This design was run with modified .lib files in place of the original ASAP7 PDK's. Gate delays, capacitances and power were changed (see the excerpt below), so these are not the results of the original ASAP7. The PDK's .lef, .gds and wire RC files are unchanged.

==> src/rtl/gate_exerciser.sv <==
// Self-test master for the two-input gate block: walks a/b through 00,01,10,11 for LOOPS passes
// and checks the seven gate outputs. Optional macro GATE_EXER_STOP_ON_FAIL_EN ends a run at the first failing check.
module gate_exerciser #(
   parameter int unsigned SETTLE_CYCLES = 2,
   parameter int unsigned LOOPS         = 1
) (
   input  logic       clk,
   input  logic       rst_n,
   input  logic       start,
   output logic       a,
   output logic       b,
   input  logic       and_in,
   input  logic       or_in,
   input  logic       not_in,
   input  logic       nand_in,
   input  logic       nor_in,
   input  logic       xor_in,
   input  logic       xnor_in,
   output logic       busy,
   output logic       done,
   output logic       pass,
   output logic [7:0] err_count,
   output logic [6:0] err_vec
);

   localparam int unsigned CNT_W  = (SETTLE_CYCLES > 1) ? $clog2(SETTLE_CYCLES) : 1;
   localparam int unsigned LOOP_W = (LOOPS > 1) ? $clog2(LOOPS) : 1;
   localparam logic [CNT_W-1:0]  CNT_RELOAD = CNT_W'(SETTLE_CYCLES - 1);
   localparam logic [LOOP_W-1:0] LOOP_LAST  = LOOP_W'(LOOPS - 1);

   typedef enum logic [1:0] {
      S_IDLE,
      S_SETTLE,
      S_CHECK,
      S_DONE
   } state_t;

   state_t            state_q;
   logic [CNT_W-1:0]  cnt_q;
   logic [LOOP_W-1:0] loop_q;
   logic [1:0]        vec_q;
   logic [1:0]        vec_d;
   logic              a_q, b_q, busy_q, done_q, pass_q;
   logic [7:0]        err_count_q;
   logic [6:0]        err_vec_q;

   logic [6:0] exp_c, obs_c, mask_c;
   logic       last_c, stop_c;

   // Expected gate responses for the vector currently driven, bit order {xnor,xor,nor,nand,not,or,and}
   always_comb begin
      exp_c  = {~(a_q ^ b_q), a_q ^ b_q, ~(a_q | b_q), ~(a_q & b_q), ~a_q, a_q | b_q, a_q & b_q};
      obs_c  = {xnor_in, xor_in, nor_in, nand_in, not_in, or_in, and_in};
      mask_c = exp_c ^ obs_c;
      last_c = (vec_q == 2'd3) && (loop_q == LOOP_LAST);
      vec_d  = vec_q + 2'd1;
`ifdef GATE_EXER_STOP_ON_FAIL_EN
      stop_c = |mask_c;
`else
      stop_c = 1'b0;
`endif
   end

   always_ff @(posedge clk or negedge rst_n) begin
      if (!rst_n) begin
         state_q     <= S_IDLE;
         cnt_q       <= '0;
         loop_q      <= '0;
         vec_q       <= '0;
         a_q         <= 1'b0;
         b_q         <= 1'b0;
         busy_q      <= 1'b0;
         done_q      <= 1'b0;
         pass_q      <= 1'b0;
         err_count_q <= '0;
         err_vec_q   <= '0;
      end else begin
         done_q <= 1'b0;
         unique case (state_q)
            S_IDLE: begin
               if (start) begin
                  err_count_q <= '0;
                  err_vec_q   <= '0;
                  pass_q      <= 1'b0;
                  vec_q       <= '0;
                  loop_q      <= '0;
                  a_q         <= 1'b0;
                  b_q         <= 1'b0;
                  cnt_q       <= CNT_RELOAD;
                  busy_q      <= 1'b1;
                  state_q     <= S_SETTLE;
               end
            end
            S_SETTLE: begin
               if (cnt_q == '0) begin
                  state_q <= S_CHECK;
               end else begin
                  cnt_q <= cnt_q - CNT_W'(1);
               end
            end
            S_CHECK: begin
               err_vec_q <= err_vec_q | mask_c;
               if ((|mask_c) && (err_count_q != 8'hFF)) begin
                  err_count_q <= err_count_q + 8'd1;
               end
               if (last_c || stop_c) begin
                  state_q <= S_DONE;
               end else begin
                  // Vector 3 wraps back to 0 and opens the next pass
                  vec_q <= vec_d;
                  if (vec_q == 2'd3) begin
                     loop_q <= loop_q + LOOP_W'(1);
                  end
                  a_q     <= vec_d[1];
                  b_q     <= vec_d[0];
                  cnt_q   <= CNT_RELOAD;
                  state_q <= S_SETTLE;
               end
            end
            S_DONE: begin
               done_q  <= 1'b1;
               busy_q  <= 1'b0;
               pass_q  <= (err_count_q == 8'd0);
               state_q <= S_IDLE;
            end
            default: state_q <= S_IDLE;
         endcase
      end
   end

   assign a         = a_q;
   assign b         = b_q;
   assign busy      = busy_q;
   assign done      = done_q;
   assign pass      = pass_q;
   assign err_count = err_count_q;
   assign err_vec   = err_vec_q;

endmodule
==> config.mk <==
export PLATFORM = asap7
export DESIGN_NAME = gate_exerciser
export DESIGN_NICKNAME = d
export VERILOG_FILES = /design/src/rtl/gate_exerciser.sv
export SDC_FILE = /design/constraint.sdc
export NUM_CORES = 1
export LEC_CHECK = 0
export BUFFER_PORTS_ARGS = -buffer_cell BUFx2_ASAP7_75t_R
export CAP_MARGIN = 20
export CORE_UTILIZATION = 30
export CORNER = WC
export CTS_CLUSTER_DIAMETER = 5
export CTS_CLUSTER_SIZE = 8
export DETAILED_ROUTE_END_ITERATION = 10
export GPL_ROUTABILITY_DRIVEN = 0
export GPL_TIMING_DRIVEN = 0
export PLACE_DENSITY = 0.52
export SLEW_MARGIN = 10
export SYNTH_ARGS = -nofsm -noshare
export SYNTH_HDL_FRONTEND = slang
export SYNTH_SLANG_ARGS = --single-unit
export WC_NLDM_LIB_FILES = /design/modified/asap7sc7p5t_AO_RVT_SS_nldm_211120.lib /design/modified/asap7sc7p5t_INVBUF_RVT_SS_nldm_220122.lib /design/modified/asap7sc7p5t_OA_RVT_SS_nldm_211120.lib /design/modified/asap7sc7p5t_SIMPLE_RVT_SS_nldm_211120.lib /design/modified/asap7sc7p5t_SEQ_RVT_SS_nldm_220123.lib
==> constraint.sdc <==
# times in ps, capacitances in fF
create_clock -name clk -period 720 [get_ports clk]
set_clock_uncertainty 15 [all_clocks]
set_input_delay 36 -clock clk [delete_from_list [all_inputs] [get_ports clk]]
set_output_delay 36 -clock clk [all_outputs]
set_load 1 [all_outputs]
==> asap7_excerpts/config.mk <==
# Some lines of asap7/config.mk
# The design's config.mk overrides what is set with ?=.
export DONT_USE_CELLS          = *x1p*_ASAP7* *xp*_ASAP7*
export DONT_USE_CELLS          += SDF* ICG*
export IO_PLACER_H             ?= M4
export IO_PLACER_V             ?= M5
export MIN_ROUTING_LAYER       ?= M2
export MIN_CLK_ROUTING_LAYER   ?= M4
export MAX_ROUTING_LAYER       ?= M7
==> asap7_excerpts/tech.lef <==
# Some lines of asap7/lef/asap7_tech_1x_201209.lef
LAYER M2
  TYPE ROUTING ;
  DIRECTION HORIZONTAL ;
  WIDTH 0.018 ;
  PITCH 0.045 0.036 ;
END M2
LAYER M3
  TYPE ROUTING ;
  DIRECTION VERTICAL ;
  PITCH 0.036 ;
  WIDTH 0.018 ;
END M3
LAYER M4
  TYPE ROUTING ;
  DIRECTION HORIZONTAL ;
  PITCH 0.048 ;
  WIDTH 0.024 ;
END M4
LAYER M5
  TYPE ROUTING ;
  DIRECTION VERTICAL ;
  PITCH 0.048 ;
  WIDTH 0.024 ;
END M5
LAYER M6
  TYPE ROUTING ;
  DIRECTION HORIZONTAL ;
  PITCH 0.064 ;
  WIDTH 0.032 ;
END M6
LAYER M7
  TYPE ROUTING ;
  DIRECTION VERTICAL ;
  PITCH 0.064 ;
  WIDTH 0.032 ;
  TYPE ROUTING ;
  DIRECTION VERTICAL ;
END M7
# Some lines of asap7/lef/asap7sc7p5t_28_R_1x_220121a.lef
SITE asap7sc7p5t
  CLASS CORE ;
  SIZE 0.054 BY 0.270 ;
END asap7sc7p5t
==> asap7_excerpts/setRC.tcl <==
# Some lines of asap7/setRC.tcl
# Resistance in kohm and capacitance in fF, per um of wire. Final timing uses extracted values instead.
set_layer_rc -layer M2 -resistance 4.62311E-02 -capacitance 1.84542E-01
set_layer_rc -layer M3 -resistance 3.63251E-02 -capacitance 1.53955E-01
set_layer_rc -layer M4 -resistance 2.03083E-02 -capacitance 1.89434E-01
set_layer_rc -layer M5 -resistance 1.93005E-02 -capacitance 1.71593E-01
set_layer_rc -layer M6 -resistance 1.18619E-02 -capacitance 1.76146E-01
set_layer_rc -layer M7 -resistance 1.25311E-02 -capacitance 1.47030E-01
set_wire_rc -signal -resistance 3.23151E-02 -capacitance 1.73323E-01
set_wire_rc -clock -resistance 5.13971E-02 -capacitance 1.44549E-01
==> asap7_excerpts/modified/cells.lib <==
/* modified .lib (not the original values) */
/* An excerpt, not the whole library; the values are the modified ones that the flow read. Cells:
   for some kinds of gate, the type with the most total area after synthesis of run 1. It also
   covers part of the worst setup path after layout of run 1. Some of that path's arcs have their
   delay table, with only the index points near the path's slews and loads. Of an arc's conditions,
   only those that set its delay on the path are kept. The other tables are samples, cut to their
   first index points. All files have the units and conditions of the first. Everything else is left
   out. */
/* /design/modified/asap7sc7p5t_AO_RVT_SS_nldm_211120.lib (modified) */
library (asap7sc7p5t_AO_RVT_SS_nldm_211120) {
  delay_model : table_lookup;
  capacitive_load_unit (1,ff);
  leakage_power_unit : "1pW";
  time_unit : "1ps";
  voltage_unit : "1V";
  input_threshold_pct_fall : 50;
  input_threshold_pct_rise : 50;
  nom_voltage : 0.63;
  output_threshold_pct_fall : 50;
  output_threshold_pct_rise : 50;
  slew_lower_threshold_pct_fall : 10;
  slew_lower_threshold_pct_rise : 10;
  slew_upper_threshold_pct_fall : 90;
  slew_upper_threshold_pct_rise : 90;
  lu_table_template (delay_template_7x7_x1) {
    variable_1 : input_net_transition;
    variable_2 : total_output_net_capacitance;
  }
  cell (AO221x1_ASAP7_75t_R) {
    area : 0.1458;
    pin (Y) {
      direction : output;
      function : "(A1 * A2) + (B1 * B2) + (C)";
      timing () {
        related_pin : "B2";
        timing_sense : positive_unate;
        timing_type : combinational;
        when : "(A1 * !A2 * B1 * !C)";
        cell_fall (delay_template_7x7_x1) {
          index_1 ("10, 20");
          index_2 ("0.72, 1.44, 2.88");
          values ( \
            "57.5785, 64.8767, 76.8825", \
            "60.5682, 67.9432, 79.997" \
          );
        }
      }
    }
    pin (A1) {
      direction : input;
      capacitance : 0.410926;
      rise_capacitance : 0.40826;
      fall_capacitance : 0.410926;
    }
    pin (A2) {
      direction : input;
      capacitance : 0.380388;
      rise_capacitance : 0.379533;
      fall_capacitance : 0.380388;
    }
    pin (B1) {
      direction : input;
      capacitance : 0.454637;
      rise_capacitance : 0.454532;
      fall_capacitance : 0.454637;
    }
    pin (B2) {
      direction : input;
      capacitance : 0.423997;
      rise_capacitance : 0.423997;
      fall_capacitance : 0.420152;
    }
    pin (C) {
      direction : input;
      capacitance : 0.421021;
      rise_capacitance : 0.417083;
      fall_capacitance : 0.421021;
    }
  }
  cell (AO32x1_ASAP7_75t_R) {
    area : 0.11664;
    leakage_power () {
      value : 2420.02;
    }
    pin (Y) {
      direction : output;
      function : "(A1 * A2 * A3) + (B1 * B2)";
    }
    pin (A1) {
      direction : input;
      capacitance : 0.438959;
      rise_capacitance : 0.43626;
      fall_capacitance : 0.438959;
    }
    pin (A2) {
      direction : input;
      capacitance : 0.359883;
      rise_capacitance : 0.359883;
      fall_capacitance : 0.357362;
    }
    pin (A3) {
      direction : input;
      capacitance : 0.405285;
      rise_capacitance : 0.405285;
      fall_capacitance : 0.401694;
    }
    pin (B1) {
      direction : input;
      capacitance : 0.390468;
      rise_capacitance : 0.390468;
      fall_capacitance : 0.390248;
    }
    pin (B2) {
      direction : input;
      capacitance : 0.350708;
      rise_capacitance : 0.350708;
      fall_capacitance : 0.34677;
    }
  }
}
/* /design/modified/asap7sc7p5t_INVBUF_RVT_SS_nldm_220122.lib (modified) */
library (asap7sc7p5t_INVBUF_RVT_SS_nldm_211120) {
  lu_table_template (delay_template_7x7_x1) {
    variable_1 : input_net_transition;
    variable_2 : total_output_net_capacitance;
  }
  power_lut_template (power_template_7x7_x1) {
    variable_1 : input_transition_time;
    variable_2 : total_output_net_capacitance;
  }
  cell (BUFx2_ASAP7_75t_R) {
    area : 0.0729;
    leakage_power () {
      value : 3828.38;
    }
    pin (Y) {
      direction : output;
      function : "A";
      timing () {
        related_pin : "A";
        timing_sense : positive_unate;
        timing_type : combinational;
        cell_rise (delay_template_7x7_x1) {
          index_1 ("5, 10");
          index_2 ("1.44, 2.88");
          values ( \
            "22.9427, 27.9225", \
            "24.7259, 29.7281" \
          );
        }
      }
      internal_power () {
        related_pin : "A";
        rise_power (power_template_7x7_x1) {
          index_1 ("5, 10");
          index_2 ("1.44, 2.88, 5.76");
          values ( \
            "0.108178, 0.113105, 0.116961", \
            "0.106682, 0.111445, 0.115342" \
          );
        }
      }
    }
    pin (A) {
      direction : input;
      capacitance : 0.41533;
      rise_capacitance : 0.41533;
      fall_capacitance : 0.415227;
    }
  }
  cell (INVx1_ASAP7_75t_R) {
    area : 0.04374;
    leakage_power () {
      value : 1053.67;
    }
    pin (Y) {
      direction : output;
      function : "!A";
      timing () {
        related_pin : "A";
        timing_sense : negative_unate;
        timing_type : combinational;
        cell_rise (delay_template_7x7_x1) {
          index_1 ("5, 10, 20");
          index_2 ("0.72, 1.44, 2.88");
          values ( \
            "9.83667, 14.4771, 23.6399", \
            "11.5884, 16.2608, 25.4342", \
            "15.0579, 19.8285, 29.0224" \
          );
        }
      }
      internal_power () {
        related_pin : "A";
        rise_power (power_template_7x7_x1) {
          index_1 ("5, 10");
          index_2 ("0.72, 1.44, 2.88");
          values ( \
            "0.114095, 0.115857, 0.117109", \
            "0.110834, 0.113344, 0.11482" \
          );
        }
      }
    }
    pin (A) {
      direction : input;
      capacitance : 0.578766;
      rise_capacitance : 0.578766;
      fall_capacitance : 0.578112;
    }
  }
}
/* /design/modified/asap7sc7p5t_OA_RVT_SS_nldm_211120.lib (modified) */
library (asap7sc7p5t_OA_RVT_SS_nldm_211120) {
  lu_table_template (delay_template_7x7_x1) {
    variable_1 : input_net_transition;
    variable_2 : total_output_net_capacitance;
  }
  cell (OA21x2_ASAP7_75t_R) {
    area : 0.10206;
    leakage_power () {
      value : 6314.07;
    }
    pin (Y) {
      direction : output;
      function : "(A1 * B) + (A2 * B)";
      timing () {
        related_pin : "A2";
        timing_sense : positive_unate;
        timing_type : combinational;
        cell_fall (delay_template_7x7_x1) {
          index_1 ("40, 80");
          index_2 ("2.88, 5.76");
          values ( \
            "54.3079, 63.173", \
            "65.4152, 74.7963" \
          );
        }
      }
      timing () {
        related_pin : "B";
        timing_sense : positive_unate;
        timing_type : combinational;
        when : "(A1 * !A2)";
        cell_fall (delay_template_7x7_x1) {
          index_1 ("10, 20, 40");
          index_2 ("1.44, 2.88");
          values ( \
            "27.9752, 32.686", \
            "31.8994, 36.615", \
            "39.1842, 43.9445" \
          );
        }
      }
    }
    pin (A1) {
      direction : input;
      capacitance : 0.471965;
      rise_capacitance : 0.467665;
      fall_capacitance : 0.471965;
    }
    pin (A2) {
      direction : input;
      capacitance : 0.49949;
      rise_capacitance : 0.49949;
      fall_capacitance : 0.498773;
    }
    pin (B) {
      direction : input;
      capacitance : 0.489079;
      rise_capacitance : 0.489079;
      fall_capacitance : 0.483503;
    }
  }
  cell (OAI21x1_ASAP7_75t_R) {
    area : 0.11664;
    pin (Y) {
      direction : output;
      function : "(!A1 * !A2) + (!B)";
      timing () {
        related_pin : "B";
        timing_sense : negative_unate;
        timing_type : combinational;
        when : "(!A1 * A2)";
        cell_rise (delay_template_7x7_x1) {
          index_1 ("10, 20, 40");
          index_2 ("0.72, 1.44");
          values ( \
            "10.5022, 13.0665", \
            "13.7834, 16.9034", \
            "18.1945, 22.5521" \
          );
        }
      }
    }
    pin (A1) {
      direction : input;
      capacitance : 0.945981;
      rise_capacitance : 0.945981;
      fall_capacitance : 0.937002;
    }
    pin (A2) {
      direction : input;
      capacitance : 0.804418;
      rise_capacitance : 0.804418;
      fall_capacitance : 0.802699;
    }
    pin (B) {
      direction : input;
      capacitance : 1.07416;
      rise_capacitance : 1.07331;
      fall_capacitance : 1.07416;
    }
  }
}
/* /design/modified/asap7sc7p5t_SIMPLE_RVT_SS_nldm_211120.lib (modified) */
library (asap7sc7p5t_SIMPLE_RVT_SS_nldm_211120) {
  lu_table_template (delay_template_7x7_x1) {
    variable_1 : input_net_transition;
    variable_2 : total_output_net_capacitance;
  }
  cell (AND2x2_ASAP7_75t_R) {
    area : 0.08748;
    leakage_power () {
      value : 6414.03;
    }
    pin (Y) {
      direction : output;
      function : "(A * B)";
      timing () {
        related_pin : "A";
        timing_sense : positive_unate;
        timing_type : combinational;
        cell_rise (delay_template_7x7_x1) {
          index_1 ("5, 10, 20");
          index_2 ("1.44, 2.88, 5.76");
          values ( \
            "39.6642, 47.6174, 61.6252", \
            "41.663, 49.6122, 63.6299", \
            "45.3349, 53.2594, 67.2727" \
          );
        }
      }
    }
    pin (A) {
      direction : input;
      capacitance : 0.371422;
      rise_capacitance : 0.371422;
      fall_capacitance : 0.362838;
    }
    pin (B) {
      direction : input;
      capacitance : 0.407022;
      rise_capacitance : 0.406607;
      fall_capacitance : 0.407022;
    }
  }
  cell (NAND2x1_ASAP7_75t_R) {
    area : 0.08748;
    leakage_power () {
      value : 2896.52;
    }
    pin (Y) {
      direction : output;
      function : "(!A) + (!B)";
      timing () {
        related_pin : "A";
        timing_sense : negative_unate;
        timing_type : combinational;
        cell_rise (delay_template_7x7_x1) {
          index_1 ("5, 10, 20");
          index_2 ("0.72, 1.44, 2.88");
          values ( \
            "17.3606, 22.8654, 33.6431", \
            "19.2676, 24.8196, 35.6421", \
            "23.3705, 28.8889, 39.7117" \
          );
        }
      }
    }
    pin (A) {
      direction : input;
      capacitance : 0.749168;
      rise_capacitance : 0.749168;
      fall_capacitance : 0.72286;
    }
    pin (B) {
      direction : input;
      capacitance : 0.7488;
      rise_capacitance : 0.748725;
      fall_capacitance : 0.7488;
    }
  }
  cell (NOR2x1_ASAP7_75t_R) {
    area : 0.08748;
    leakage_power () {
      value : 1893.54;
    }
    pin (Y) {
      direction : output;
      function : "(!A * !B)";
      timing () {
        related_pin : "A";
        timing_sense : negative_unate;
        timing_type : combinational;
        cell_rise (delay_template_7x7_x1) {
          index_1 ("5, 10");
          index_2 ("0.72, 1.44");
          values ( \
            "15.6181, 20.8262", \
            "17.446, 22.6928" \
          );
        }
      }
    }
    pin (A) {
      direction : input;
      capacitance : 0.667546;
      rise_capacitance : 0.648295;
      fall_capacitance : 0.667546;
    }
    pin (B) {
      direction : input;
      capacitance : 0.678514;
      rise_capacitance : 0.678514;
      fall_capacitance : 0.677291;
    }
  }
  cell (OR3x1_ASAP7_75t_R) {
    area : 0.08748;
    leakage_power () {
      value : 2583.74;
    }
    pin (Y) {
      direction : output;
      function : "(A) + (B) + (C)";
      timing () {
        related_pin : "B";
        timing_sense : positive_unate;
        timing_type : combinational;
        cell_fall (delay_template_7x7_x1) {
          index_1 ("40, 80, 160");
          index_2 ("1.44, 2.88, 5.76");
          values ( \
            "72.7134, 84.4903, 104.827", \
            "82.828, 95.0266, 115.532", \
            "97.3521, 109.966, 131.081" \
          );
        }
      }
    }
    pin (A) {
      direction : input;
      capacitance : 0.36795;
      rise_capacitance : 0.36795;
      fall_capacitance : 0.367454;
    }
    pin (B) {
      direction : input;
      capacitance : 0.342305;
      rise_capacitance : 0.337887;
      fall_capacitance : 0.342305;
    }
    pin (C) {
      direction : input;
      capacitance : 0.342654;
      rise_capacitance : 0.336668;
      fall_capacitance : 0.342654;
    }
  }
  cell (OR5x1_ASAP7_75t_R) {
    area : 0.11664;
    pin (Y) {
      direction : output;
      function : "(A) + (B) + (C) + (D) + (E)";
      timing () {
        related_pin : "E";
        timing_sense : positive_unate;
        timing_type : combinational;
        cell_fall (delay_template_7x7_x1) {
          index_1 ("40, 80");
          index_2 ("1.44, 2.88");
          values ( \
            "109.875, 124.555", \
            "116.621, 131.24" \
          );
        }
      }
    }
    pin (A) {
      direction : input;
      capacitance : 0.323649;
      rise_capacitance : 0.323649;
      fall_capacitance : 0.322254;
    }
    pin (B) {
      direction : input;
      capacitance : 0.291275;
      rise_capacitance : 0.287097;
      fall_capacitance : 0.291275;
    }
    pin (C) {
      direction : input;
      capacitance : 0.29024;
      rise_capacitance : 0.284801;
      fall_capacitance : 0.29024;
    }
    pin (D) {
      direction : input;
      capacitance : 0.291098;
      rise_capacitance : 0.284691;
      fall_capacitance : 0.291098;
    }
    pin (E) {
      direction : input;
      capacitance : 0.316019;
      rise_capacitance : 0.30895;
      fall_capacitance : 0.316019;
    }
  }
  cell (TIEHIx1_ASAP7_75t_R) {
    area : 0.04374;
    leakage_power () {
      value : 1.88463;
    }
    pin (H) {
      direction : output;
      function : "1";
    }
  }
  cell (XNOR2x2_ASAP7_75t_R) {
    area : 0.16038;
    leakage_power () {
      value : 7478.31;
    }
    pin (Y) {
      direction : output;
      function : "(A * B) + (!A * !B)";
      timing () {
        related_pin : "A";
        timing_sense : positive_unate;
        timing_type : combinational;
        when : "B";
        cell_rise (delay_template_7x7_x1) {
          index_1 ("5, 10, 20");
          index_2 ("1.44, 2.88");
          values ( \
            "39.6379, 46.953", \
            "41.2829, 48.6006", \
            "44.525, 51.8294" \
          );
        }
      }
    }
    pin (A) {
      direction : input;
      capacitance : 0.631534;
      rise_capacitance : 0.630964;
      fall_capacitance : 0.631534;
    }
    pin (B) {
      direction : input;
      capacitance : 0.601154;
      rise_capacitance : 0.601154;
      fall_capacitance : 0.541554;
    }
  }
}
/* /design/modified/asap7sc7p5t_SEQ_RVT_SS_nldm_220123.lib (modified) */
library (asap7sc7p5t_SEQ_RVT_SS_nldm_220123) {
  lu_table_template (delay_template_7x7) {
    variable_1 : input_net_transition;
    variable_2 : total_output_net_capacitance;
  }
  power_lut_template (passive_power_template_7x1) {
    variable_1 : input_transition_time;
  }
  cell (DFFASRHQNx1_ASAP7_75t_R) {
    area : 0.37908;
    leakage_power () {
      value : 11492.6;
    }
    pin (QN) {
      direction : output;
      function : "IQN";
      timing () {
        related_pin : "CLK";
        timing_sense : non_unate;
        timing_type : rising_edge;
        cell_fall (delay_template_7x7) {
          index_1 ("40, 80");
          index_2 ("1.44, 2.88, 5.76");
          values ( \
            "98.0486, 111.693, 131.403", \
            "108.659, 122.304, 142.034" \
          );
        }
      }
    }
    pin (CLK) {
      direction : input;
      capacitance : 0.420963;
      rise_capacitance : 0.420963;
      fall_capacitance : 0.420394;
      internal_power () {
        when : "(!D * !RESETN * !SETN * !QN)";
        rise_power (passive_power_template_7x1) {
          index_1 ("5, 10, 20");
          values ( \
            "0.171937, 0.170664, 0.168647" \
          );
        }
      }
    }
    pin (D) {
      direction : input;
      capacitance : 0.511977;
      rise_capacitance : 0.511977;
      fall_capacitance : 0.506042;
    }
    pin (RESETN) {
      direction : input;
      capacitance : 0.682904;
      rise_capacitance : 0.682904;
      fall_capacitance : 0.680034;
    }
    pin (SETN) {
      direction : input;
      capacitance : 0.995618;
      rise_capacitance : 0.995618;
      fall_capacitance : 0.995123;
    }
    ff (IQN,IQNN) {
      clear : "!SETN";
      clocked_on : "CLK";
      next_state : "!D";
      preset : "!RESETN";
    }
  }
}
The following results are with the modified .lib, not the original.
== Cells and area after synthesis of run 1, for the excerpt's cell types ==
{| class="wikitable"
|+ Cells by type
! library cell !! number !! area (um^2)
|-
| DFFASRHQNx1 || 24 || 9.098
|-
| INVx1 || 33 || 1.443
|-
| BUFx2 || 17 || 1.239
|-
| OA21x2 || 12 || 1.225
|-
| AO32x1 || 10 || 1.166
|-
| XNOR2x2 || 7 || 1.123
|-
| NOR2x1 || 11 || 0.962
|-
| OR3x1 || 7 || 0.612
|-
| AND2x2 || 5 || 0.437
|-
| AO221x1 || 3 || 0.437
|-
| OAI21x1 || 3 || 0.350
|-
| NAND2x1 || 2 || 0.175
|-
| OR5x1 || 1 || 0.117
|-
| TIEHIx1 || 1 || 0.044
|-
| types not in the excerpt (15) || 32 || 3.732
|-
| total || 168 || 22.162
|}

== Cell delays on the worst setup path of the routed design of run 1 ==
Extracted parasitics: loads include the wires, and delays are computed at the effective capacitance, not at the whole load.

* Path type: register to register
* Clock arrival at the launching flip-flop: 66.6 ps

{| class="wikitable"
|+ Arc by arc
! library cell !! arc !! transitions !! wire delay to the input (ps) !! slew at the input (ps) !! fanout !! load capacitance (fF) !! arc delay (ps) !! arrival at the output (ps)
|-
| DFFASRHQNx1 || CLK to QN || rise to fall || 0.0 || 59.1 || 7 || 4.35 || 126.3 || 193.0
|-
| OR3x1 || B to Y || fall to fall || 1.1 || 74.5 || 6 || 3.47 || 97.7 || 291.7
|-
| OR5x1 || E to Y || fall to fall || 0.3 || 62.9 || 2 || 1.52 || 114.5 || 406.6
|-
| OA21x2 || A2 to Y || fall to fall || 0.1 || 46.4 || 8 || 5.16 || 63.0 || 469.7
|-
| OA21x2 || B to Y || fall to fall || 0.5 || 39.7 || 1 || 0.45 || 35.8 || 506.0
|-
| AO221x1 || B2 to Y || fall to fall || 0.0 || 13.7 || 1 || 1.31 || 64.7 || 570.7
|-
| OAI21x1 || B to Y || fall to rise || 0.2 || 34.9 || 1 || 0.69 || 16.9 || 587.7
|}

* Arrival time: 587.8 ps
* Data required time: 748.6 ps
* Slack: 160.8 ps

The following results are with the modified .lib, not the original.
==> results of run 1 <==
## cells in the mapped netlist (all sizes together)
| master | count | share of area [%] |
|---|---|---|
| OA21 | 12 | 5.5 |
| BUF | 17 | 5.6 |
| INV | 33 | 6.5 |
| OR3 | 7 | 2.8 |
| OAI22 | 2 | 1.3 |
| DFFASRHQN | 24 | 41 |
| AOI211 | 3 | 2.4 |
| AO22 | 3 | 1.9 |
| AO221 | 3 | 2.0 |
| OR2 | 1 | 0.39 |
| NOR2 | 11 | 4.3 |
| AND2 | 5 | 2.0 |
| OR5 | 1 | 0.53 |
| AO32 | 10 | 5.3 |
| NAND2 | 2 | 0.79 |
| AO21 | 7 | 3.0 |
| TIEHI | 1 | 0.20 |
| AOI21 | 1 | 0.53 |
| XOR2 | 2 | 1.4 |
| AND4 | 4 | 1.8 |
| XNOR2 | 7 | 5.1 |
| OA211 | 1 | 0.53 |
| AND5 | 1 | 0.53 |
| OAI21 | 3 | 1.6 |
| AND3 | 4 | 1.6 |
| OR4 | 3 | 1.4 |
## flip-flops by register name, summed over array words and instances (netlist names)
name / cells
done: 1
b: 1
loop_q: 1
vec_q: 1
state_q: 2
err_count: 8
err_vec: 7
busy: 1
cnt_q: 1
pass: 1
## stage by stage
stage                     instance area, um^2  hold slack [ps]  total power, mW
after floorplan                         23.17           -6.118          0.09188
after detailed placement                27.09            56.45           0.1056
after global placement                  27.09            55.35           0.1053
after global routing                    27.45            13.05           0.1227
final                                   27.45            6.830           0.1160
after CTS                               27.45            9.691           0.1174
## worst max path at each step
| stage | startpoint | end |
|---|---|---|
| 2_1_floorplan | err_count[1] | err_count[3] |
| 3_3_place_gp | err_count[1] | err_count[0] |
| 3_5_place_dp | err_count[1] | err_count[0] |
| 4_1_cts | err_count[1] | err_count[2] |
| 5_1_grt | err_count[1] | err_count[0] |
| 6_report | err_count[1] | err_count[5] |
## area by class of cell
class	instances	area, um^2
buffer	17	1.239
sequential	24	9.098
tap	62	1.808
multi-input combinational	93	10.34
fill	400	43.96
tie	24	1.050
timing repair buffer	31	2.260
clock buffer	3	0.2187
inverter	33	1.443
## timing repair
item | CTS | global route
hold buffers | 2 | 0
setup buffers | 0 | 0
hold endpoints to repair | 24 | 0
## kinds of logic (layout without fill, tap and decap cells)
| kind of cell | Yosys count | after routing | synth area share [%] |
|---|---|---|---|
| compound gates | 45 | 45 | 23.95 |
| other cells | 1 | 24 | 0.1974 |
| simple gates | 39 | 39 | 16.18 |
| xor+xnor | 9 | 9 | 6.513 |
| flops | 24 | 24 | 41.05 |
| buf+inv | 50 | 84 | 12.11 |
## worst reg2reg max path, stage by stage, from the launching register on
cell and delay (ps):
DFFASRHQNx1 126, OR3x1 99, OR5x1 115, OA21x2 63, OA21x2 36, AO221x1 65, OAI21x1 17
## per-layer routing
| layer | routed length (um) | track usage [%] |
|---|---|---|
| M7 | 0 | 0 |
| M6 | 0 | 0 |
| M5 | 25 | 2.454 |
| M4 | 24 | 0.9797 |
| M3 | 200 | 9.111 |
| M2 | 185 | 11.74 |
## layout by cell type, fill, tap and decap left out, types with 2 or more instances in the layout
cell         netlist  layout
BUFx2             17      51
DFFASRHQNx1       24      24
OA21x2            12      12
XNOR2x2            7       7
OR4x1              3       3
TIEHIx1            1      24
AND2x2             5       5
AO21x2             3       3
XOR2x2             2       2
INVx1             33      33
AND4x1             4       4
OAI21x1            3       3
NOR2x1            11      11
AO21x1             4       4
AOI211x1           3       3
OAI22x1            2       2
AO32x1            10      10
AO221x1            3       3
AND3x1             3       3
OR3x1              7       7
NAND2x1            2       2
AO22x2             2       2
## power groups by stage
stage          registers [mW]  logic (mW)  clock network [mW]
2_1_floorplan          0.0328      0.0591                   0
3_3_place_gp           0.0331      0.0722                   0
3_5_place_dp           0.0332      0.0724                   0
4_1_cts                0.0325      0.0728              0.0122
5_1_grt                0.0330      0.0767              0.0130
6_report               0.0324      0.0721              0.0115
==> results.md, run 1 <==
* Num ports at 30
* Drt initial violations at 37
* Worst Path Buf+Inv at 0
* Max_cap viols at 0
* CP max FO at 8
* RSZ-0062 raised after global routing: false
* # rows at 31
* CP Cell Sequence: OR3x1 -> OR5x1 -> OA21x2 -> OA21x2 -> AO221x1 -> OAI21x1
* Setup WS pre-CTS at ~160 ps
* Final Non-Filler Cells at roughly 290
* CP dominant cell by count: OA21x2
* Tcrit/Tclk final at between 70 and 80%
* Vias in the first global route at 1516
* Pint at about 0.07 mW
* Root Driver: BUFx2
* Die area at roughly 110 um^2
* Remaining DRCs at 0
* Status: finished, final reports clean
* Post_cts resized at 0
* N_diodes at 0
* Reg2reg end: err_count[5]
* IO buf count at 29
* Fin. max-slew vios at 0
* Comb pwr share at between 60 and 70%
* Setup crit end kind: flip-flop
* Largest net degree at the start of global routing at 25
* Syn Inst Count at roughly 170
* Leak at between 600 and 700 nW
* Worst path max stage delay at 126 ps
* H-Tree Depth at 1
* Worst path slowest cell: DFFASRHQNx1
* Tot GR Track Use at between 4 and 5%
* Setup CP Type: reg2reg
* Synth cell types at 29
* Stages on worst setup path at 6
* Core Util, Final at roughly 38%
* TritonCTS Sinks at 24
* Worst vdd ir at about 0.86 mV
* First-pass GRT wire length at approximately 700 um
* Worst path required time at 749 ps
* Final count of hold timing violations at 0
* Clock transition at path regs at a little under 60 ps
* YS warnings at 1
* Cts bufs inserted at 3
* Pwr Density at 4226 nW/um^2
* WL/cell at between 1.5 and 2 um
* Nets at ~240
* Critical Path Start Type: flip-flop
* Switch Pwr at around 0.046 mW
* Via density at between 5 and 6
* Clock power frac at 9.9%
* Switching part of the total at approximately 39%
* Synth-to-layout area growth at 23.88%
* CP top delay family: simple AND/OR/NAND/NOR gates
* Router iterations before antenna repair at 2
* Mapped Area at between 20 and 25 um^2
* Flop pwr share at between 20% and 30%
* Sequential share of the synthesized area at between 40% and 50%
* DR vias at around 1600
* Starting Density at 31.03%
* Die width at approximately 11 um
* Final setup vio count at 0
* Routed Antenna Nets at 0
* Die Ht at 10.59 um
* Overflow after GRT at 0
* Fmax at ~1800 MHz
* Final wirelength at 436 um
* Worst r2r path cells at 6
* HP Class: in2async
* Worst Max-Slew Pin Slew at roughly 150 ps
* Core area at roughly 71 um^2
* Slew headroom at between 50 and 60%
* Syn Area/Cell at between 0.1 and 0.15 um^2
* CTS tree: built
* CTS max path bufs at 2
* Final WS setup at about 160 ps
* Fin crit period at between 500 and 600 ps
* WP data arrival at slightly below 600 ps
* Share of layout cells above drive strength 1 at 37.78%
* DP HPWL at 328.7 um
* Number of synthesized register bits at 24
* Clock insertion delay at the later pin of the skew report at 66 ps
* Dpl cells at 282
* Setup_tns at 0 ps
* Flop2flop setup slack at approximately 160 ps
* Reg-to-Reg Start: err_count[1]
(Power assumes the default switching activity.)
==> run 2: changes to the inputs <==
--- a/config.mk
+++ b/config.mk
@@ -14,7 +14,7 @@
 export DETAILED_ROUTE_END_ITERATION = 10
 export GPL_ROUTABILITY_DRIVEN = 0
 export GPL_TIMING_DRIVEN = 0
-export PLACE_DENSITY = 0.52
+export PLACE_DENSITY = 0.53
 export SLEW_MARGIN = 10
 export SYNTH_ARGS = -nofsm -noshare
 export SYNTH_HDL_FRONTEND = slang
==> constraint.sdc (replaced) <==
# times in ps, capacitances in fF
create_clock -name clk -period 470 [get_ports clk]
set_clock_uncertainty 15 [all_clocks]
set_input_delay 23.5 -clock clk [delete_from_list [all_inputs] [get_ports clk]]
set_output_delay 23.5 -clock clk [all_outputs]
set_load 1 [all_outputs]
The following results are with the modified .lib, not the original.
==> results.md, run 2 (synthesis results as in run 1) <==
* Nets at approximately 250
* IO buf count at 29
* Worst path required time at between 400 and 500 ps
* Worst vdd ir at about 1.5 mV
* Final WS setup at -9.756 ps
* Fin crit period at ~480 ps
* Hold Worst Slack at approximately 5.4 ps
* Router iterations before antenna repair at 2
* Clock insertion delay at the later pin of the skew report at roughly 67 ps
* CP Cell Sequence: OR3x1 -> OR5x1 -> OA21x2 -> OA21x2 -> AO221x1 -> OAI21x1
* Die Ht at around 11 um
* Cts bufs inserted at 3
* Drt initial violations at 20
* Pwr Density at approximately 6400 nW/um^2
* Commonest cells after routing, fill and taps aside: BUFx2, INVx1, DFFASRHQNx1, TIEHIx1, OA21x2
* Status: complete, but fails checks
* WL/cell at 1.559 um
* Overflow after GRT at 0
* CP max FO at 8
* Routed Antenna Nets at 0
* Setup crit end kind: flip-flop
* Synth-to-layout area growth at 29.34%
* Worst path slowest cell: DFFASRHQNx1
* N_diodes at 0
* Tot GR Track Use at under 10%
* CTS max path bufs at 2
* Failing checks: negative setup slack
* Dpl cells at 282
* Root Driver: BUFx2
* Worst Max-Slew Pin Slew at 155.3 ps
* # rows at 31
* Slew headroom at between 50% and 60%
* Final wirelength at 463 um
* Starting Density at 31.03%
* Max reg flops at 8
* Leak at 669.5 nW
* H-Tree Depth at 1
* CTS tree: built
* Largest net degree at the start of global routing at 25
* DP HPWL at about 330 um
* CP dominant cell by count: OA21x2
* Fill count at between 300 and 400
* Vias in the first global route at ~1600
* Fin. max-slew vios at 0
* Worst path max stage delay at roughly 100 ps
* Most common cell after layout, fill and taps aside: BUFx2
* Tcrit/Tclk final at 102.1%
* Final setup vio count at 6
* Via density at 5.815
* Max_cap viols at 0
* Final count of hold timing violations at 0
* DR vias at ~1700
* Die width at ~11 um
* Die area at roughly 110 um^2
* WP data arrival at about 510 ps
* Clock transition at path regs at between 60 and 70 ps
* First-pass GRT wire length at about 750 um
* Critical Path Start Type: flip-flop
* Post-route design area at approximately 29 um^2
* Fmax at approximately 2100 MHz
* Remaining DRCs at 0
* Num ports at 30
* RSZ-0062 raised after global routing: true
* Worst Path Buf+Inv at 0
* CP top delay family: compound AO/OA/AOI/OAI gates
* Core area at between 70 and 80 um^2
* HP Class: in2reg
* Setup CP Type: reg2reg
* DP Area at 27.09 um^2
* TritonCTS Sinks at 24
* Final Non-Filler Cells at roughly 300
* Share of layout cells above drive strength 1 at slightly above 40%
[run 2: changes by cell type in the layout (fill, tap and decap cells not counted)]
cell,change
AND3x2,-1
NOR2x1,-1
BUFx3,+8
NOR2x2,+1
NAND2x2,+1
BUFx6f,+2
AND3x4,+1
NAND2x1,-1
[run 2: through the flow]
step	util [%]	power [mW]	setup WS, ps	TNS (ps)
3_5_place_dp	37.93	0.1622	-68.32	-496.4
2_1_floorplan	-	0.1405	-33.58	-210.3
4_1_cts	39.79	0.1831	-8.850	-24.02
6_report	40.14	0.1824	-9.756	-33.09
5_1_grt	40.14	0.1921	-18.88	-99.38
3_3_place_gp	37.93	0.1620	-70.42	-516.7
[run 2: cell type report]
cell class | instances | area, um^2 | share of cell area, %
buffer | 17 | 1.312 | 4.578
timing repair buffer | 41 | 3.178 | 11.09
clock buffer | 3 | 0.2187 | 0.7630
inverter | 33 | 1.443 | 5.036
sequential | 24 | 9.098 | 31.74
tap | 62 | 1.808 | 6.307
multi-input combinational | 93 | 10.56 | 36.83
tie | 24 | 1.050 | 3.662
[run 2: timing repair]
item                                   CTS  global route
setup buffers                            7             2
setup endpoints to repair                8             8
endpoints found under the hold margin   24             0
cloned                                   0             0
pin swaps                                8             2
gates resized for setup                  3             2
hold buffers                             3             0
[run 2: where the power goes]
group	total, mW	internal [mW]	switching, mW
combinational	0.116	0.0612	0.0539
clock	0.0179	0.00411	0.0138
sequential	0.0489	0.0440	0.00476
[run 2: worst paths after layout]
check                               endpoint         start  slack [ps]  cells after the start
worst min-delay path                       b         start           5                      3
worst max register to register  err_count[5]  err_count[0]         -10                      6
worst max-delay path            err_count[5]  err_count[0]         -10                      6
max in group asynchronous       err_count[1]         rst_n         380                      4
worst min register to register        loop_q        loop_q          76                      1
min in group asynchronous         err_vec[6]         rst_n          15                      4
[run 2: worst min-delay path, delay by kind of cell]
family / cells / cell delay (ps)
AOI/OAI and AO/OA: 2 / 71
buffers and inverters: 1 / 24
[run 2: per-layer routing]
layer	vias to the layer above	routed length (um)	track usage, %
M1	674	-	-
M2	948	187	11.77
M3	85	227	10.37
M4	20	31	1.415
M5	0	16	1.812
M6	0	0	0
M7	-	0	0
==> run 3: changes to the inputs <==
--- a/config.mk
+++ b/config.mk
@@ -14,6 +14,7 @@
 export DETAILED_ROUTE_END_ITERATION = 10
 export GPL_ROUTABILITY_DRIVEN = 0
 export GPL_TIMING_DRIVEN = 0
+export HOLD_SLACK_MARGIN = 8.0
 export PLACE_DENSITY = 0.53
 export SLEW_MARGIN = 10
 export SYNTH_ARGS = -nofsm -noshare
The following results are with the modified .lib, not the original.
==> results.md, run 3 (synthesis results as in run 1) <==
* CP Launch Point: err_count[0]
* Die width at ~11 um
* Setup CP Type: reg2reg
* CP dominant cell by count: OA21x2
* WP data arrival at 506 ps
* Remaining DRCs at 0
* Routed Antenna Nets at 0
* Router iterations before antenna repair at 2
* Worst path slowest cell: DFFASRHQNx1
* Worst Max-Slew Pin Slew at about 160 ps
* Slew headroom at between 50% and 60%
* Nets at approximately 250
* Critical Path Start Type: flip-flop
* Failing checks: negative setup slack
* Reg-to-Reg Start: err_count[0]
* Worst vdd ir at ~1.5 mV
* DR vias at between 1500 and 2000
* IO buf count at 29
* Clock transition at path regs at roughly 60 ps
* Fmax at about 2100 MHz
* RSZ-0062 raised after global routing: true
* CP max FO at 8
* CTS tree: built
* Fill count at 390
* Worst r2r path cells at 6
* Cts bufs inserted at 3
* Final WS setup at -8.888 ps
* Drt initial violations at 20
* Max_cap viols at 0
* Fin crit period at 478.9 ps
* Num ports at 30
* Root Driver: BUFx2
* Tcrit/Tclk final at 101.9%
* Post-route design area at approximately 29 um^2
* WL/cell at ~1.5 um
* Overflow after GRT at 0
* Die Ht at 10.59 um
* Share of layout cells above drive strength 1 at between 40% and 50%
* Max reg flops at 8
* Worst path required time at 497 ps
* Final wirelength at roughly 460 um
* Clock power frac at 9.8%
* H-Tree Depth at 1
* Core Util, Final at between 40 and 50%
* Comb pwr share at around 63%
* Pwr Density at approximately 6400 nW/um^2
* Commonest cells after routing, fill and taps aside: BUFx2, INVx1, DFFASRHQNx1, TIEHIx1, OA21x2
* Synth-to-layout area growth at 29.67%
* Pint at 0.1094 mW
* Largest net degree at the start of global routing at 25
* Hold Worst Slack at between 15 and 20 ps
* Switching part of the total at between 30% and 40%
* Status: complete, but fails checks
* # rows at 31
* Fin. max-slew vios at 0
* Via density at about 5.8
* Final count of hold timing violations at 0
* Most common cell after layout, fill and taps aside: BUFx2
* HP Class: in2async
* Starting Density at a little under a third
* Vias in the first global route at around 1600
* Switch Pwr at approximately 0.072 mW
* Flop2flop setup slack at -9 ps
* Flop pwr share at a little over a quarter
* TritonCTS Sinks at 24
* DP Area at between 20 and 30 um^2
* Tot GR Track Use at ~5.2%
* Die area at around 110 um^2
* Leak at ~670 nW
* Reg2reg end: err_count[5]
* Clock insertion delay at the later pin of the skew report at about 67 ps
* Final setup vio count at 6
* DP HPWL at 332.3 um
* Worst path max stage delay at between 90 and 100 ps
* CP Cell Sequence: OR3x1 -> OR5x1 -> OA21x2 -> OA21x2 -> AO221x1 -> OAI21x1
* CTS max path bufs at 2
* First-pass GRT wire length at approximately 750 um
* Setup crit end kind: flip-flop
* N_diodes at 0
* Core area at slightly above 70 um^2
## run 3: changes by cell type in the layout (fill, tap and decap cells not counted)
| cell | previous run | this run |
|---|---|---|
| BUFx2 | 51 | 52 |
## run 3: critical path, delay by kind of cell (launching register included)
kind | cells | cell delay (ps)
AOI/OAI and AO/OA | 4 | 179
DFF | 1 | 98
and+or+nand+nor | 2 | 162
## run 3: final cells by class
| cell class | instances | area [um^2] | share of cell area, % |
|---|---|---|---|
| buffer | 17 | 1.312 | 4.566 |
| clock buffer | 3 | 0.2187 | 0.7610 |
| inverter | 33 | 1.443 | 5.023 |
| multi-input combinational | 93 | 10.56 | 36.73 |
| sequential | 24 | 9.098 | 31.66 |
| tap | 62 | 1.808 | 6.291 |
| tie | 24 | 1.050 | 3.653 |
| timing repair buffer | 42 | 3.251 | 11.31 |
## run 3: stage by stage
stage / worst slack (ps) / TNS, ps / cells / power (mW)
6_report: -8.888 / -27.14 / 298 / 0.1825
5_1_grt: -18.88 / -99.38 / 298 / 0.1922
4_1_cts: -8.850 / -24.02 / 296 / 0.1832
3_5_place_dp: -68.32 / -496.4 / 282 / 0.1622
3_3_place_gp: -70.42 / -516.7 / 282 / 0.1620
2_1_floorplan: -33.58 / -210.3 / 191 / 0.1405
## run 3: worst max-delay path by stage
stage | endpoint | slack, ps | cells after the start
finish | err_count[5] | -9 | 6
global route | err_count[5] | -19 | 6
CTS | err_count[5] | -9 | 6
detailed placement | err_count[0] | -68 | 5
global placement | err_count[0] | -70 | 5
floorplan | err_count[3] | -34 | 6
## run 3: metal layers
layer / share of wire, % / GRT usage (%) / vias up / wire length (um)
M1: - / - / 676 / -
M2: 40 / 11.77 / 948 / 186
M3: 49 / 10.37 / 82 / 227
M4: 6.7 / 1.415 / 20 / 31
M5: 3.5 / 1.812 / 0 / 16
M6: 0 / 0 / 0 / 0
M7: 0 / 0 / - / 0
## run 3: what timing repair did
item / CTS / global route
gates resized for setup: 3 / 2
hold buffers: 4 / 0
setup endpoints to repair: 8 / 8
endpoints found under the hold margin: 25 / 0
setup buffers: 7 / 2
pin swaps: 8 / 2
cloned: 0 / 0
## run 3: power groups by stage
stage               sequential (mW)  combinational (mW)  clock [mW]
floorplan                    0.0501              0.0904           0
global placement             0.0508               0.111           0
detailed placement           0.0508               0.111           0
CTS                          0.0489               0.115      0.0188
global route                 0.0496               0.123      0.0197
finish                       0.0489               0.116      0.0179
